### src/rtl/byte_packer_pkg.sv
// Shared types and constants for the byte-to-word packer.
package byte_packer_pkg;

  localparam int WORD_W = 16;
  localparam int BYTE_W = 8;

  localparam logic [BYTE_W-1:0] PAD_BYTE = 8'h00;

  typedef enum logic {
    ST_EMPTY,
    ST_HALF
  } state_t;

  typedef struct packed {
    logic              partial;
    logic [WORD_W-1:0] word;
  } fifo_entry_t;

endpackage

### src/rtl/byte_packer_if.sv
// Byte-in / word-out handshake bundle; slave is the packer, master the surrounding logic.
interface byte_packer_if;
  import byte_packer_pkg::*;

  logic [BYTE_W-1:0] byte_in;
  logic              byte_valid;
  logic              byte_ready;
  logic              inv;
  logic              flush;
  logic [WORD_W-1:0] word_out;
  logic              word_partial;
  logic              word_valid;
  logic              word_ready;

  modport slave (
    input  byte_in, byte_valid, inv, flush, word_ready,
    output byte_ready, word_out, word_partial, word_valid
  );

  modport master (
    output byte_in, byte_valid, inv, flush, word_ready,
    input  byte_ready, word_out, word_partial, word_valid
  );

endinterface

### src/rtl/byte_packer_fifo.sv
// Synchronous FIFO, DEPTH entries of WIDTH bits; head reads as zero while empty.
module byte_packer_fifo #(
  parameter int DEPTH = 4,
  parameter int WIDTH = 17
) (
  input  logic                   clk,
  input  logic                   rest_n,
  input  logic                   i_push,
  input  logic [WIDTH-1:0]       i_data,
  input  logic                   i_pop,
  output logic [WIDTH-1:0]       o_data,
  output logic                   o_full,
  output logic                   o_empty,
  output logic [$clog2(DEPTH):0] o_count
);
  localparam int PTR_W = $clog2(DEPTH);
  localparam int CNT_W = PTR_W + 1;

  logic [WIDTH-1:0] r_mem [DEPTH];
  logic [PTR_W-1:0] r_wr_ptr;
  logic [PTR_W-1:0] r_rd_ptr;
  logic [CNT_W-1:0] r_count;
  logic             w_do_push;
  logic             w_do_pop;

  assign o_full    = (r_count == CNT_W'(DEPTH));
  assign o_empty   = (r_count == '0);
  assign o_count   = r_count;
  assign w_do_push = i_push && !o_full;
  assign w_do_pop  = i_pop && !o_empty;

  // NOTE: storage is left unreset; the empty flag masks the head, so stale words never leak out.
  always_ff @(posedge clk) begin
    if (w_do_push) r_mem[r_wr_ptr] <= i_data;
  end

  always_ff @(posedge clk or negedge rest_n) begin
    if (!rest_n) begin
      r_wr_ptr <= '0;
      r_rd_ptr <= '0;
      r_count  <= '0;
    end else begin
      if (w_do_push) r_wr_ptr <= r_wr_ptr + 1'b1;
      if (w_do_pop)  r_rd_ptr <= r_rd_ptr + 1'b1;
      case ({w_do_push, w_do_pop})
        2'b10:   r_count <= r_count + 1'b1;
        2'b01:   r_count <= r_count - 1'b1;
        default: r_count <= r_count;
      endcase
    end
  end

  assign o_data = o_empty ? '0 : r_mem[r_rd_ptr];

endmodule

### src/rtl/byte_packer.sv
// Pairs bytes into 16-bit words (byte order chosen at the first byte) and queues them.
module byte_packer
  import byte_packer_pkg::*;
#(
  parameter int DEPTH = 4
) (
  input  logic          clk,
  input  logic          rest_n,
  byte_packer_if.slave  bus
);
  localparam int CNT_W = $clog2(DEPTH) + 1;

  state_t            r_state;
  logic [BYTE_W-1:0] r_hold;
  logic              r_inv_q;

  logic [CNT_W-1:0]  w_count;
  logic              w_full;
  logic              w_empty;
  logic              w_accept;
  logic              w_push;
  logic              w_pop;
  logic [BYTE_W-1:0] w_second;
  fifo_entry_t       w_push_entry;
  fifo_entry_t       w_head;

  // Refusing a first byte when full guarantees its partner always finds a slot.
  assign bus.byte_ready = !bus.flush && (w_count < CNT_W'(DEPTH));
  assign w_accept       = bus.byte_valid && bus.byte_ready;
  assign w_pop          = !w_empty && bus.word_ready;

  // NOTE: every always_comb output gets a value on every path, so no latch can be inferred.
  always_comb begin
    w_second             = w_accept ? bus.byte_in : PAD_BYTE;
    w_push               = (r_state == ST_HALF) && (w_accept || (bus.flush && !w_full));
    w_push_entry.partial = !w_accept;
    w_push_entry.word    = r_inv_q ? {w_second, r_hold} : {r_hold, w_second};
  end

  // NOTE: sequential state uses non-blocking assignments so all registers update from pre-edge values.
  always_ff @(posedge clk or negedge rest_n) begin
    if (!rest_n) begin
      r_state <= ST_EMPTY;
      r_hold  <= '0;
      r_inv_q <= 1'b0;
    end else begin
      case (r_state)
        ST_EMPTY: begin
          if (w_accept) begin
            r_hold  <= bus.byte_in;
            r_inv_q <= bus.inv;
            r_state <= ST_HALF;
          end
        end
        ST_HALF: begin
          if (w_push) r_state <= ST_EMPTY;
        end
        default: r_state <= ST_EMPTY;
      endcase
    end
  end

  byte_packer_fifo #(
    .DEPTH (DEPTH),
    .WIDTH ($bits(fifo_entry_t))
  ) u_fifo (
    .clk     (clk),
    .rest_n  (rest_n),
    .i_push  (w_push),
    .i_data  (w_push_entry),
    .i_pop   (w_pop),
    .o_data  (w_head),
    .o_full  (w_full),
    .o_empty (w_empty),
    .o_count (w_count)
  );

  assign bus.word_out     = w_head.word;
  assign bus.word_partial = w_head.partial;
  assign bus.word_valid   = !w_empty;

endmodule

### src/flat_wrapper.sv
// flat-port wrapper written by rule: the top's interface ports become plain ports
module byte_packer_flat import byte_packer_pkg::*;
#(
  parameter int DEPTH = 4
)
  (clk, rest_n, bus_byte_in, bus_byte_valid, bus_inv, bus_flush, bus_word_ready, bus_byte_ready, bus_word_out, bus_word_partial, bus_word_valid);
  byte_packer_if bus_i ();
  input  logic clk;
  input  logic rest_n;
  input wire logic [$bits(bus_i.byte_in)-1:0] bus_byte_in;
  input wire logic [$bits(bus_i.byte_valid)-1:0] bus_byte_valid;
  input wire logic [$bits(bus_i.inv)-1:0] bus_inv;
  input wire logic [$bits(bus_i.flush)-1:0] bus_flush;
  input wire logic [$bits(bus_i.word_ready)-1:0] bus_word_ready;
  output wire logic [$bits(bus_i.byte_ready)-1:0] bus_byte_ready;
  output wire logic [$bits(bus_i.word_out)-1:0] bus_word_out;
  output wire logic [$bits(bus_i.word_partial)-1:0] bus_word_partial;
  output wire logic [$bits(bus_i.word_valid)-1:0] bus_word_valid;
  assign bus_i.byte_in = bus_byte_in;
  assign bus_i.byte_valid = bus_byte_valid;
  assign bus_i.inv = bus_inv;
  assign bus_i.flush = bus_flush;
  assign bus_i.word_ready = bus_word_ready;
  assign bus_byte_ready = bus_i.byte_ready;
  assign bus_word_out = bus_i.word_out;
  assign bus_word_partial = bus_i.word_partial;
  assign bus_word_valid = bus_i.word_valid;
  byte_packer #(.DEPTH(DEPTH)) u_core (.clk(clk), .rest_n(rest_n), .bus(bus_i));
endmodule
### config.mk
export PLATFORM = asap7
export DESIGN_NAME = byte_packer_flat
export DESIGN_NICKNAME = d
export VERILOG_FILES = /design/src/rtl/byte_packer_pkg.sv /design/src/rtl/byte_packer_if.sv /design/src/rtl/byte_packer_fifo.sv /design/src/rtl/byte_packer.sv /design/src/flat_wrapper.sv
export SDC_FILE = /design/constraint.sdc
export NUM_CORES = 1
export LEC_CHECK = 0
export ABC_AREA = 0
export BUFFER_PORTS_ARGS = -buffer_cell BUFx2_ASAP7_75t_R
export CELL_PAD_IN_SITES_DETAIL_PLACEMENT = 1
export CELL_PAD_IN_SITES_GLOBAL_PLACEMENT = 1
export CORE_MARGIN = 3
export CORE_UTILIZATION = 25
export CORNER = BC
export CTS_BUF_LIST = BUFx4_ASAP7_75t_R
export DETAILED_ROUTE_END_ITERATION = 6
export MAX_ROUTING_LAYER = M5
export PLACE_DENSITY = 0.55
export SLEW_MARGIN = 20
export SYNTH_ARGS = -nofsm -noshare
export SYNTH_HDL_FRONTEND = slang
export SYNTH_SLANG_ARGS = --single-unit
### constraint.sdc
# times in ps, capacitances in fF
create_clock -name clk -period 160 [get_ports clk]
set_input_delay 0 -clock clk [delete_from_list [all_inputs] [get_ports clk]]
set_output_delay 0 -clock clk [all_outputs]
set_load 0.5 [all_outputs]
Yosys cells after proc, flatten, opt, wreduce, memory -nomap -nowiden
Memories as Yosys holds them, arrays and structs flattened. Cells that the tools add are included.

Memories: 1. Memory bits (writable): 68. Bits in registers: 17. Output and inout bits: 19.

Memory list: u_core.u_fifo.r_mem (depth 4, width 17, read ports 1, clocked after Yosys merged registers in 0, write ports 1, RTL line byte_packer_fifo.sv:19) `logic [WIDTH-1:0] r_mem [DEPTH];`.

Order comparisons: 1. $add $sub $neg: 4. Bitwise gates (word level): 1. Reduce and logical (&&, ||, !) cells: 15. Mux-type cells: 9. Equality and inequality tests: 3.

Operators by type and width (number): 17-bit 2-to-1 mux (1); 16-bit 2-to-1 mux (1); 8-bit 2-to-1 mux (1); 1-bit logical AND (7); 3-bit one-hot mux with 2 select lines (1); 2-bit by 1-bit adder with 2-bit output (second input constant) (2); 1-bit zero test (4); 1-bit 2-to-1 mux (4); 3-bit by 1-bit adder with 3-bit output (second input constant) (1); 3-bit == test (second input constant) (1); 3-bit zero test (1); 3-bit < comparator (second input constant) (1); 3-bit by 1-bit subtractor with 3-bit output (second input constant) (1); 2-bit by 1-bit == test with 1-bit output (second input constant) (1); 2-bit == test (second input constant) (1); 1-bit one-hot mux with 2 select lines (1); 2-bit AND reduction (1); 2-bit nonzero test (1); 1-bit logical OR (1); 1-bit inverter (1).

Logic depth before layout (Yosys ltp)
Gate-level depths: netlist (run 1).

Depth after elaboration: 8. Depth in mapped cells: 7. Mapped depth without buffers: 4.

Modules after synthesis
From an unflattened synthesis (run 1), not the netlist that was laid out.

Cell total of the unflattened synthesis: 510. Area total of the unflattened synthesis: 64.983 um^2.

Modules (own cells, without submodules): byte_packer_fifo (cells each 421, area each 53.392 um^2, instances 1); byte_packer (cells each 89, area each 11.591 um^2, instances 1).

Least setup slack after synthesis (run 1)
Ideal clock, no wire load.

Path kind: register to register. Start point: register u_core.u_fifo.r_count[1], in the netlist u_core.u_fifo.o_count[1]. End point: memory u_core.u_fifo.r_mem[3][10]. Arrival time: 165.3 ps. Period minus slack after synthesis: 180.3 ps. Stages on the path, launching flop included: 6. Buffers on the path: 1. Setup slack: -20.3 ps. Library setup time: 15.1 ps. Cell sequence: DFFASRHQNx1 > AND2x2 > OAI21x1 > BUFx3 > AND3x2 > OA21x2.

Longest elaborated chain between the ends: 8.

RTL lines: start, declared (RTL line byte_packer_fifo.sv:22) `logic [CNT_W-1:0] r_count;`; start signal, assigned (RTL line byte_packer_fifo.sv:46) `2'b10: r_count <= r_count + 1'b1;`; start signal, assigned (RTL line byte_packer_fifo.sv:47) `2'b01: r_count <= r_count - 1'b1;`; start signal, assigned (RTL line byte_packer_fifo.sv:48) `default: r_count <= r_count;`; 3-bit < comparator / 3-bit == test (equally long branches) (RTL line byte_packer.sv:28, byte_packer_fifo.sv:26); 1-bit logical AND / 1-bit zero test (equally long branches) (RTL line byte_packer.sv:28, byte_packer_fifo.sv:29, byte_packer.sv:35); 1-bit logical AND, on equally long branches (RTL line byte_packer.sv:29, byte_packer.sv:35); 1-bit logical OR (RTL line byte_packer.sv:35) `w_push = (r_state == ST_HALF) && (w_accept || (bus.flush && !w_full));`; 1-bit logical AND (RTL line byte_packer.sv:35); 1-bit logical AND (RTL line byte_packer_fifo.sv:29) `assign w_do_push = i_push && !o_full;`; 1-bit 2-to-1 mux (RTL line byte_packer_fifo.sv:34) `if (w_do_push) r_mem[r_wr_ptr] <= i_data;`; 1-bit 2-to-1 mux (not written as such) (RTL line byte_packer_fifo.sv:34); end, declared (RTL line byte_packer_fifo.sv:19).

Parallel ways exist; a longest one is shown, timed or not.

Worst setup path in the final report (run 1)
Start point: register u_core.u_fifo.r_rd_ptr[0]. End point: output port bus_word_out[14].

Longest elaborated chain between the ends: 2.

RTL lines: start, declared (RTL line byte_packer_fifo.sv:21) `logic [PTR_W-1:0] r_rd_ptr;`; start signal, assigned (RTL line byte_packer_fifo.sv:44) `if (w_do_pop) r_rd_ptr <= r_rd_ptr + 1'b1;`; memory read 4 x 17 bit; 17-bit 2-to-1 mux (RTL line byte_packer_fifo.sv:53) `assign o_data = o_empty ? '0 : r_mem[r_rd_ptr];`; end, declared (RTL line flat_wrapper.sv:16) `output wire logic [$bits(bus_i.word_out)-1:0] bus_word_out;`.

No other way between the ends.

==> results of run 1 <==
## logic make-up (layout without fill, tap and decap cells)
| group | Yosys count | in the layout | share of synthesized area |
|---|---|---|---|
| AOI/OAI and AO/OA | 180 | 180 | 0.325 |
| xor gates and xnor gates | 6 | 6 | 0.0134 |
| buffers and inverters | 131 | 267 | 0.108 |
| and+or+nand+nor | 136 | 136 | 0.187 |
| DFF | 85 | 85 | 0.366 |
| other | 1 | 17 | 0.000609 |
## critical path: stages (launching register included)
cell and delay [ps]:
DFFASRHQNx1 48, BUFx6f 20, BUFx6f 18, NAND2x1 6, OA211x2 25, OA21x2 17, BUFx2 13
## worst paths after layout
path,start,end,slack [ps]
setup / recovery,u_core.u_fifo.r_rd_ptr[0],bus_word_out[14],-41
hold / removal,bus_byte_in[3],u_core.r_hold[3],3
setup reg to reg,u_core.u_fifo.o_count[2],u_core.u_fifo.r_mem[1][4],-35
hold reg to reg,u_core.u_fifo.r_mem[3][16],u_core.u_fifo.r_mem[3][16],37
max in group asynchronous,rest_n,u_core.u_fifo.r_wr_ptr[1],131
min in group asynchronous,rest_n,u_core.r_hold[0],10
## per-layer routing
metal	vias up	wire length (µm)	part of all wire
M1	2179	-	-
M2	3162	855	0.42
M3	234	1050	0.51
M4	48	94	0.046
M5	0	60	0.029
M6	0	0	0
M7	-	0	0
## per-stage QoR
stage                     total power, mW  area, µm²  TNS, ps  instances
after CTS                            6.46       91.6    -2996        807
after global routing                 6.71       92.3    -3604        813
after floorplan                      4.70       73.2     -871        555
after global placement               5.48       80.9     -483        714
after detailed placement             5.52       80.9     -686        714
final                                6.47       92.3    -3023        813
## synth_stat cells, drive strengths merged
master     count
OA21          90
INV           82
DFFHQN        68
BUF           49
NAND2         47
OA211         34
AO31          32
OR5           30
AND2          18
DFFASRHQN     17
AND5          16
AO21          10
AND3           8
AOI21          7
OR3            6
XNOR2          6
AND4           4
NOR2           4
OAI21          3
OA31           2
AO221          1
AO22           1
NAND3          1
OR2            1
OR4            1
TIEHI          1
## state kept, by name, indices dropped and copies added, names as in the netlist
name                    flops
u_core.r_hold               8
u_core.r_inv_q              1
u_core.r_state              1
u_core.u_fifo.o_count       3
u_core.u_fifo.r_mem        68
u_core.u_fifo.r_rd_ptr      2
u_core.u_fifo.r_wr_ptr      2
## timing repair
item | 4_1_cts | 5_1_grt
cloned | 12 | 2
pin swaps | 7 | 4
endpoints found under the hold margin | 31 | 1
resized for setup | 65 | 22
setup endpoints to repair | 95 | 102
hold buffers | 43 | 1
setup buffers | 22 | 8
## power groups by stage
stage / sequential [mW] / combinational [mW] / clock [mW]
6_report: 1.84 / 4.16 / 0.472
3_3_place_gp: 1.86 / 3.61 / 0
2_1_floorplan: 1.83 / 2.87 / 0
3_5_place_dp: 1.87 / 3.65 / 0
5_1_grt: 1.86 / 4.35 / 0.500
4_1_cts: 1.83 / 4.15 / 0.475
## cell type report
type,count,share of cell area
inverters,82,0.0399
flip-flops and latches,85,0.285
well taps,122,0.0385
repair buffers,169,0.194
multi-input cells,322,0.420
clock buffers,9,0.00995
tie cells,17,0.00805
clock inverters,7,0.00584
==> results.md, run 1 <==
- Gr usage total: 0.0601
- Layout Skew: around 3.8 ps
- Share of cells above drive strength 1: 0.566
- Total CTS buffers: 9
- M3 global-route usage: 0.0988
- Die Area: 527 µm²
- FF+latch count, synth: 85
- Die Ht: around 23 µm
- Final setup viols: approximately 100
- Synth warn: 1
- Synth cell types: 32
- Hold WS: 2.72 ps
- Number of H-tree levels: 3
- Core ar.: 278 µm²
- Internal power: just over 4 mW
- Critical Path End Type: output port
- Clk slew on worst S/H paths: ~21 ps
- Clk network pwr share: 0.073
- Starting density of the core: 0.258
- Max FO, Critical Path: 6
- Final core utilization: 0.332
- Root Driver: BUFx4
- IO Port Bufs: 32
- Worst Max-Slew Pin Slew: between 50 and 60 ps
- Synth area leader: DFFHQNx1
- I/O pin cnt: 33
- Clk sinks: 85
- DRC: 0
- First-pass GRT wire length: between 3000 and 4000 µm
- RSZ-0062 raised after global routing: yes
- Min cycle time layout: 201 ps
- Pleak: 56.0 nW
- Crit path kind: reg2out
- Final GP Congestion: ~0.57
- First-pass detailed-route iteration total: 4
- Highest attainable clock frequency: a little under 5000 MHz
- FF-to-FF path depth: 8
- Wire per inst: 2.53 µm
- Worst slack, placed: -15.1 ps
- Syn Area/Cell: about 0.13 µm²
- Final HPWL DP: 1360 µm
- Hold WC Path Type: in2reg
- Critical Path AT: 201 ps
- Most frequent cells in the layout: OA21x2 (90), INVx1 (78), DFFHQNx1 (68)
- Largest net degree at the start of global routing: 33
- Detailed Route WL: roughly 2100 µm
- Worst-Skew Late Latency: 50 ps
- Final Hold Fails: 0
- Switching portion of total power: 0.371
- ANT cells: 0
- CP startpoint kind: register
- CTS tree: built
- Sequential share of power: 0.284
- Post-synth top area share: 0.276
- GR M2 Demand/Resource: 0.100
- Area delta synth->final: 28.5%
- DR vias: 5623
- Fin. max-slew vios: 0
- Run status: finished with violations
- Footprint of the multi-input gates: a little under 40 µm²
- Power per cell area: 70100 mW/mm²
- Register area: 26.3 µm²
- Chip Width: roughly 23 µm
- Slew HR: 0.817
- Rows: 61
- Global route total overflow: 0
- Vias/cell: 6.92
- M4 Usage GRT: 0.00765
- Fin crit share: 1.26
- Worst-case clock buffer depth: 2
- Peak supply drop: 11.7 mV
- Vias in the first global route: 5403
- Seq/Total Area, Yosys: 0.366
- Cells after Synth: ~540
- Worst Setup Slack, final: -41.1 ps
- Fillers: 1529
- Post-Syn Area: 71.9 µm²
- Number of routed nets with antenna violations: 0
- Total of max-cap violations: 0
- Dominant cells by area after synthesis: DFFHQNx1 (28%), OA21x2 (13%), AO31x2 (10%)
- Combinational Power Share: 0.643
- Failing checks: negative setup slack
- P_sw: 2.40 mW
- Hold path cells: 5
- WP data required: 160 ps
- Nets: 700
- Commonest non-fill, non-tap cell in the layout: OA21x2
- Gr busiest metal: M2
- DR iter-0 viols: 45
Power figures use the tool's default switching activity.
==> inputs of run 2 (changes only) <==
Settings changed: CORE_MARGIN 3 to 1.5, PLACE_DENSITY 0.55 to 0.56, SYNTH_HIERARCHICAL set to 1, SYNTH_MINIMUM_KEEP_SIZE set to 0.
==> results.md, run 2 <==
- Hold Startpoint: bus_byte_in[3]
- R2R Path Start: u_core/u_fifo/o_count[2]
- Placed inst area: 73.6 µm²
- Global route total overflow: 0
- WP data required: 198 ps
- Total of max-cap violations: 0
- Pleak: 53.2 nW
- Critical Path AT: 255 ps
- Failing checks: negative setup slack
- Seq/Total Area, Yosys: 0.404
- ANT cells: 0
- Wire per inst: about 2.2 µm
- Rows: slightly below 60
- Hold WC Path Type: in2reg
- Post-Place Cells: 695
- Die Ht: 19.1 µm
- Final core utilization: 0.319
- First-pass GRT wire length: between 2000 and 3000 µm
- Most frequent cells in the layout: DFFHQNx1 (68), BUFx3 (65), INVx1 (63)
- DR vias: 4943
- Clk slew on worst S/H paths: ~20 ps
- Reg-to-reg setup timing slack: -57 ps
- Total CTS buffers: 9
- Worst hold path endpoint: u_core/r_hold[3]
- Crit path kind: reg2reg
- Commonest non-fill, non-tap cell in the layout: DFFHQNx1
- Run status: finished with violations
- Number of routed nets with antenna violations: 0
- Final HPWL DP: 1140 µm
- Fillers: 1447
- CTS tree: built
- Core ar.: 256 µm²
- Max FO, Critical Path: 6
- Min cycle time layout: roughly 220 ps
- Sum of negative setup slack: -4965 ps
- Slew HR: 0.814
- Final GP Congestion: 0.564
- Worst Max-Slew Pin Slew: 59.5 ps
- DRC: 0
- Synth warn: 34
- Die Area: approximately 370 µm²
- FF+latch count, synth: 85
- Post-route cell area: 81.8 µm²
- Synth async-reset ratio: 0.200
- Post-Syn Area: ~65 µm²
- Worst-case clock buffer depth: 2
- Starting density of the core: 0.253
- Highest attainable clock frequency: 4600 MHz
- DR iter-0 viols: 55
- CP Cell Sequence: INVx5 -> AND3x2 -> INVx2 -> NAND2x1 -> AOI21x1 -> OA31x2 -> NAND2x2 -> BUFx6f -> AND2x4
- Synth area leader: DFFHQNx1
- Syn Area/Cell: 0.127 µm²
- CP startpoint kind: register
- Critical Path End Type: register
- Reg with most FFs: u_core/u_fifo/r_mem
- Slowest CP cell: DFFASRHQNx1
- Peak supply drop: approximately 11 mV
- Cells after Synth: 510
- Number of H-tree levels: 3
- End of the worst register-to-register path: u_core/u_fifo/r_wr_ptr[1]
- Share of cells above drive strength 1: 0.475
- Clk sinks: 85
- Power per cell area: 55000 mW/mm²
- I/O pin cnt: 33
- Vias/cell: 6.45
- Chip Width: 19.1 µm
- Worst-Skew Late Latency: 49 ps
- Layout Skew: 3.43 ps
- Vias in the first global route: 4813
- Final setup viols: between 100 and 150
- Final Non-Filler Cells: 766
- Final Hold Fails: 0
- FF-to-FF path depth: 9
- Area delta synth->final: 25.9%
- IO Port Bufs: 32
- Post-synth top area share: 0.305
- First-pass detailed-route iteration total: 3
- Nets: around 660
- Worst Setup Slack, final: -57.4 ps
- Commonest cells post-synth: DFFHQNx1 (68), INVx1 (68), NAND2x1 (56)
- Commonest register cell after synthesis: DFFHQNx1
- Synth cell types: 33
- Fin crit share: 1.36
- RSZ-0062 raised after global routing: yes
- Root Driver: BUFx4
- Dominant cells by area after synthesis: DFFHQNx1 (31%), DFFASRHQNx1 (9.9%), NAND2x1 (7.5%)
- Hold path cells: 5
- Detailed Route WL: approximately 1700 µm
- Largest net degree at the start of global routing: 22
- Number of flip-flops under the largest register name: 68
- Fin. max-slew vios: 0
- Gr usage total: 0.0730
- CP max stage delay: 54 ps
[run 2: cell count changes after synthesis, moves of 22 or more]
cell	previous run	this run
AO21x1	10	46
AND4x1	4	42
AO21x2	0	33
OR5x1	30	0
AO31x2	32	1
AND3x1	6	28
OA21x2	90	36
[run 2: cell type report]
type                    instances  area (µm²)  share of cell area
well taps                     118        3.44              0.0421
tie cells                      17       0.744             0.00909
clock buffers                  10        1.02              0.0125
clock inverters                 6       0.423             0.00517
repair buffers                147        14.5               0.178
multi-input cells             311        31.9               0.391
flip-flops and latches         85        26.3               0.321
inverters                      72        3.43              0.0419
[run 2: how the worst max path moves through the flow]
stage	start	to	slack [ps]	depth (start not counted)
final	u_core/u_fifo/o_count[2]	u_core/u_fifo/r_wr_ptr[1]	-57	9
after global routing	u_core/u_fifo/o_count[2]	u_core/u_fifo/r_mem[0][0]	-63	9
after CTS	u_core/u_fifo/o_count[2]	u_core/u_fifo/r_mem[2][11]	-54	9
after detailed placement	u_core/u_fifo/o_count[2]	u_core/u_fifo/r_mem[0][0]	-59	9
after global placement	u_core/u_fifo/o_count[2]	u_core/u_fifo/r_mem[0][0]	-56	9
after floorplan	u_core/u_fifo/o_count[2]	u_core/u_fifo/r_mem[1][15]	-76	11
[run 2: critical path: cells and delay by family, from the launching register on]
family	cells	cell delay (ps)
compound gates	2	47
flops	1	54
simple gates	4	65
buf+inv	3	35
[run 2: power breakdown]
| part | switching [mW] | internal (mW) |
|---|---|---|
| sequential | 0.211 | 1.38 |
| clock | 0.295 | 0.166 |
| combinational | 1.09 | 1.36 |
[run 2: kinds of logic after synthesis]
family | synth area share
buf+inv | 0.114
simple gates | 0.226
flops | 0.404
xor+xnor | 0.00987
other cells | 0.00135
compound gates | 0.244
[run 2: through the flow]
| stage | power, mW | hold slack, ps | setup WS [ps] |
|---|---|---|---|
| 6_report | 4.50 | 2.60 | -57.4 |
| 5_1_grt | 4.68 | 0.236 | -63.1 |
| 4_1_cts | 4.52 | 0.603 | -54.1 |
| 3_5_place_dp | 3.78 | 8.45 | -58.8 |
| 3_3_place_gp | 3.77 | 8.74 | -56.0 |
| 2_1_floorplan | 3.28 | -16.9 | -75.7 |
[run 2: routing by layer]
metal / vias up / routed length [µm] / GRT usage
M1: 1999 / - / -
M4: 28 / 71 / 0.0122
M6: 0 / 0 / -
M5: 0 / 28 / 0.0125
M3: 159 / 807 / 0.112
M7: - / 0 / -
M2: 2757 / 780 / 0.135
[run 2: what timing repair did]
action	4_1_cts	5_1_grt
cloned	7	2
setup endpoints to repair	104	104
resized for setup	59	12
endpoints found under the hold margin	40	0
pin swaps	8	6
setup buffers	8	5
hold buffers	35	0
==> inputs of run 3 (changes only) <==
Settings changed: CORE_MARGIN 1.5 to 1.2, RECOVER_POWER set to 50.
==> results.md, run 3 (synthesized netlist as in run 2, its figures left out) <==
- Run status: finished with violations
- Fin. max-slew vios: 0
- Power per cell area: about 54000 mW/mm²
- Slew HR: 0.810
- Hold WC Path Type: in2reg
- Starting density of the core: 0.254
- CTS tree: built
- IO Port Bufs: 32
- Failing checks: negative setup slack
- CP Depth: 9
- Clk network pwr share: 0.108
- Core ar.: 255 µm²
- Final Hold Fails: 0
- Highest attainable clock frequency: 4620 MHz
- Global route total overflow: 0
- Detailed Route WL: 1650 µm
- Worst-Skew Late Latency: 49 ps
- Hold path cells: 5
- Slowest CP cell: DFFASRHQNx1
- Pleak: just over 50 nW
- Worst-case clock buffer depth: 2
- Sum of negative setup slack: -4831 ps
- Rows: 59
- RSZ-0062 raised after global routing: yes
- Root Driver: BUFx4
- Final setup viols: about 100
- Total of max-cap violations: 0
- Vias in the first global route: about 4800
- DR iter-0 viols: 113
- Chip Width: 18.5 µm
- Layout Skew: roughly 3.4 ps
- M3 WL post-DR: approximately 800 µm
- First-pass detailed-route iteration total: 3
- Top Metal Used: M5
- DRC: 0
- Die Ht: 18.5 µm
- Area delta synth->final: 22.8%
- P_sw: between 1.5 and 2 mW
- Gr usage total: 0.0766
- Sequential share of power: 0.371
- Wire per inst: 2.17 µm
- I/O pin cnt: 33
- Most used cell along the critical path: BUFx6f
- Reg-to-reg setup timing slack: -57 ps
- Largest net degree at the start of global routing: 21
- Hold WS: 4.19 ps
- Hold Startpoint: bus_byte_in[3]
- Worst Max-Slew Pin Slew: 60.9 ps
- Total CTS buffers: 9
- End of the worst register-to-register path: u_core/u_fifo/r_mem[1][3]
- Max FO, Critical Path: 20
- Combinational Power Share: 0.522
- DR vias: a little under 5000
- Post-route cell area: around 80 µm²
- R2R Path Start: u_core/u_fifo/o_count[2]
- FF-to-FF path depth: 9
- Final core utilization: 0.312
- Nets: 648
- Clk sinks: 85
- Number of flip-flops under the largest register name: 68
- Power Total: 4.30 mW
- Commonest non-fill, non-tap cell in the layout: BUFx2
- Clk slew on worst S/H paths: about 20 ps
- Vias/cell: about 6.5
- CP startpoint kind: register
- WP data required: 201 ps
- Final GP Congestion: 0.556
- Die Area: 343 µm²
- CP Cell Sequence: INVx5 -> BUFx6f -> NOR2x2 -> NAND2x2 -> AOI21x1 -> OA31x2 -> BUFx6f -> AND4x1 -> AO21x2
- ANT cells: 0
- Crit. Startpoint: u_core/u_fifo/o_count[2]
- Reg with most FFs: u_core/u_fifo/r_mem
- Peak supply drop: 9.00 mV
- Crit path kind: reg2reg
- Min cycle time layout: around 220 ps
- Worst Setup Slack, final: -56.7 ps
- M4 Wirelength: roughly 73 µm
- M2 WL: 738 µm
- Critical Path AT: 258 ps
- Worst hold path endpoint: u_core/r_hold[3]
- Number of H-tree levels: 3
- Number of routed nets with antenna violations: 0
- CP max stage delay: ~54 ps
- Critical Path End Type: register
- Placed inst area: 73.4 µm²
- Most frequent cells in the layout: BUFx2 (69), DFFHQNx1 (68), INVx1 (63)
- First-pass GRT wire length: between 2000 and 3000 µm
- Switching portion of total power: 0.358
- Top delay family on crit path: compound AO/OA/AOI/OAI gates
- Fin crit share: 1.35
- CP Buf/Inv Count: 3
- Share of cells above drive strength 1: 0.463
- Final HPWL DP: approximately 1100 µm
- Internal power: 2.76 mW
## run 3: worst max path at each step
stage	to	slack, ps
global placement	u_core/u_fifo/r_mem[1][3]	-56
detailed placement	u_core/u_fifo/r_mem[1][8]	-58
global route	u_core/u_fifo/r_mem[1][0]	-63
floorplan	u_core/u_fifo/r_mem[1][15]	-76
finish	u_core/u_fifo/r_mem[1][3]	-57
CTS	u_core/u_fifo/r_mem[0][4]	-54
## run 3: timing repair
| item | 4_1_cts | 5_1_grt |
|---|---|---|
| hold endpoints to repair | 31 | 2 |
| pin swaps | 4 | 2 |
| cloned | 3 | 0 |
| hold buffers | 37 | 2 |
| setup buffers | 5 | 2 |
| setup endpoints to repair | 104 | 104 |
| resized for setup | 31 | 8 |
## run 3: power by group through the flow
stage	Clock, mW	Combinational [mW]	Sequential (mW)
final	0.462	2.24	1.60
after floorplan	0	1.68	1.59
after global placement	0	2.11	1.63
after detailed placement	0	2.13	1.63
after CTS	0.470	2.22	1.60
after global routing	0.492	2.37	1.62
## run 3: final cells by class
class                      count  area (µm²)
fill                        1460         176
multi-input combinational    311        31.8
sequential                    85        26.3
timing repair buffer         138        12.7
tap                          118        3.44
inverter                      72        3.43
clock buffer                  11        1.12
tie                           17       0.744
clock inverter                 5       0.335
## run 3: layer usage
| metal | up-vias | global-route usage |
|---|---|---|
| M1 | 1981 | - |
| M2 | 2737 | 0.141 |
| M3 | 157 | 0.118 |
| M4 | 30 | 0.0124 |
| M5 | 0 | 0.0145 |
| M6 | 0 | - |
| M7 | - | - |
## run 3: worst register-to-register path, delay by kind of cell (launching register included)
family / cells / stage delay, ps
flip-flops: 1 / 54
buffers and inverters: 3 / 45
AND/OR/NAND/NOR: 3 / 44
AO/OA/AOI/OAI: 3 / 66
## run 3: metrics by stage
stage               setup slack, ps  instances
detailed placement            -57.8        692
CTS                           -53.7        753
floorplan                     -75.7        525
finish                        -56.7        757
global route                  -62.9        757
global placement              -55.7        692
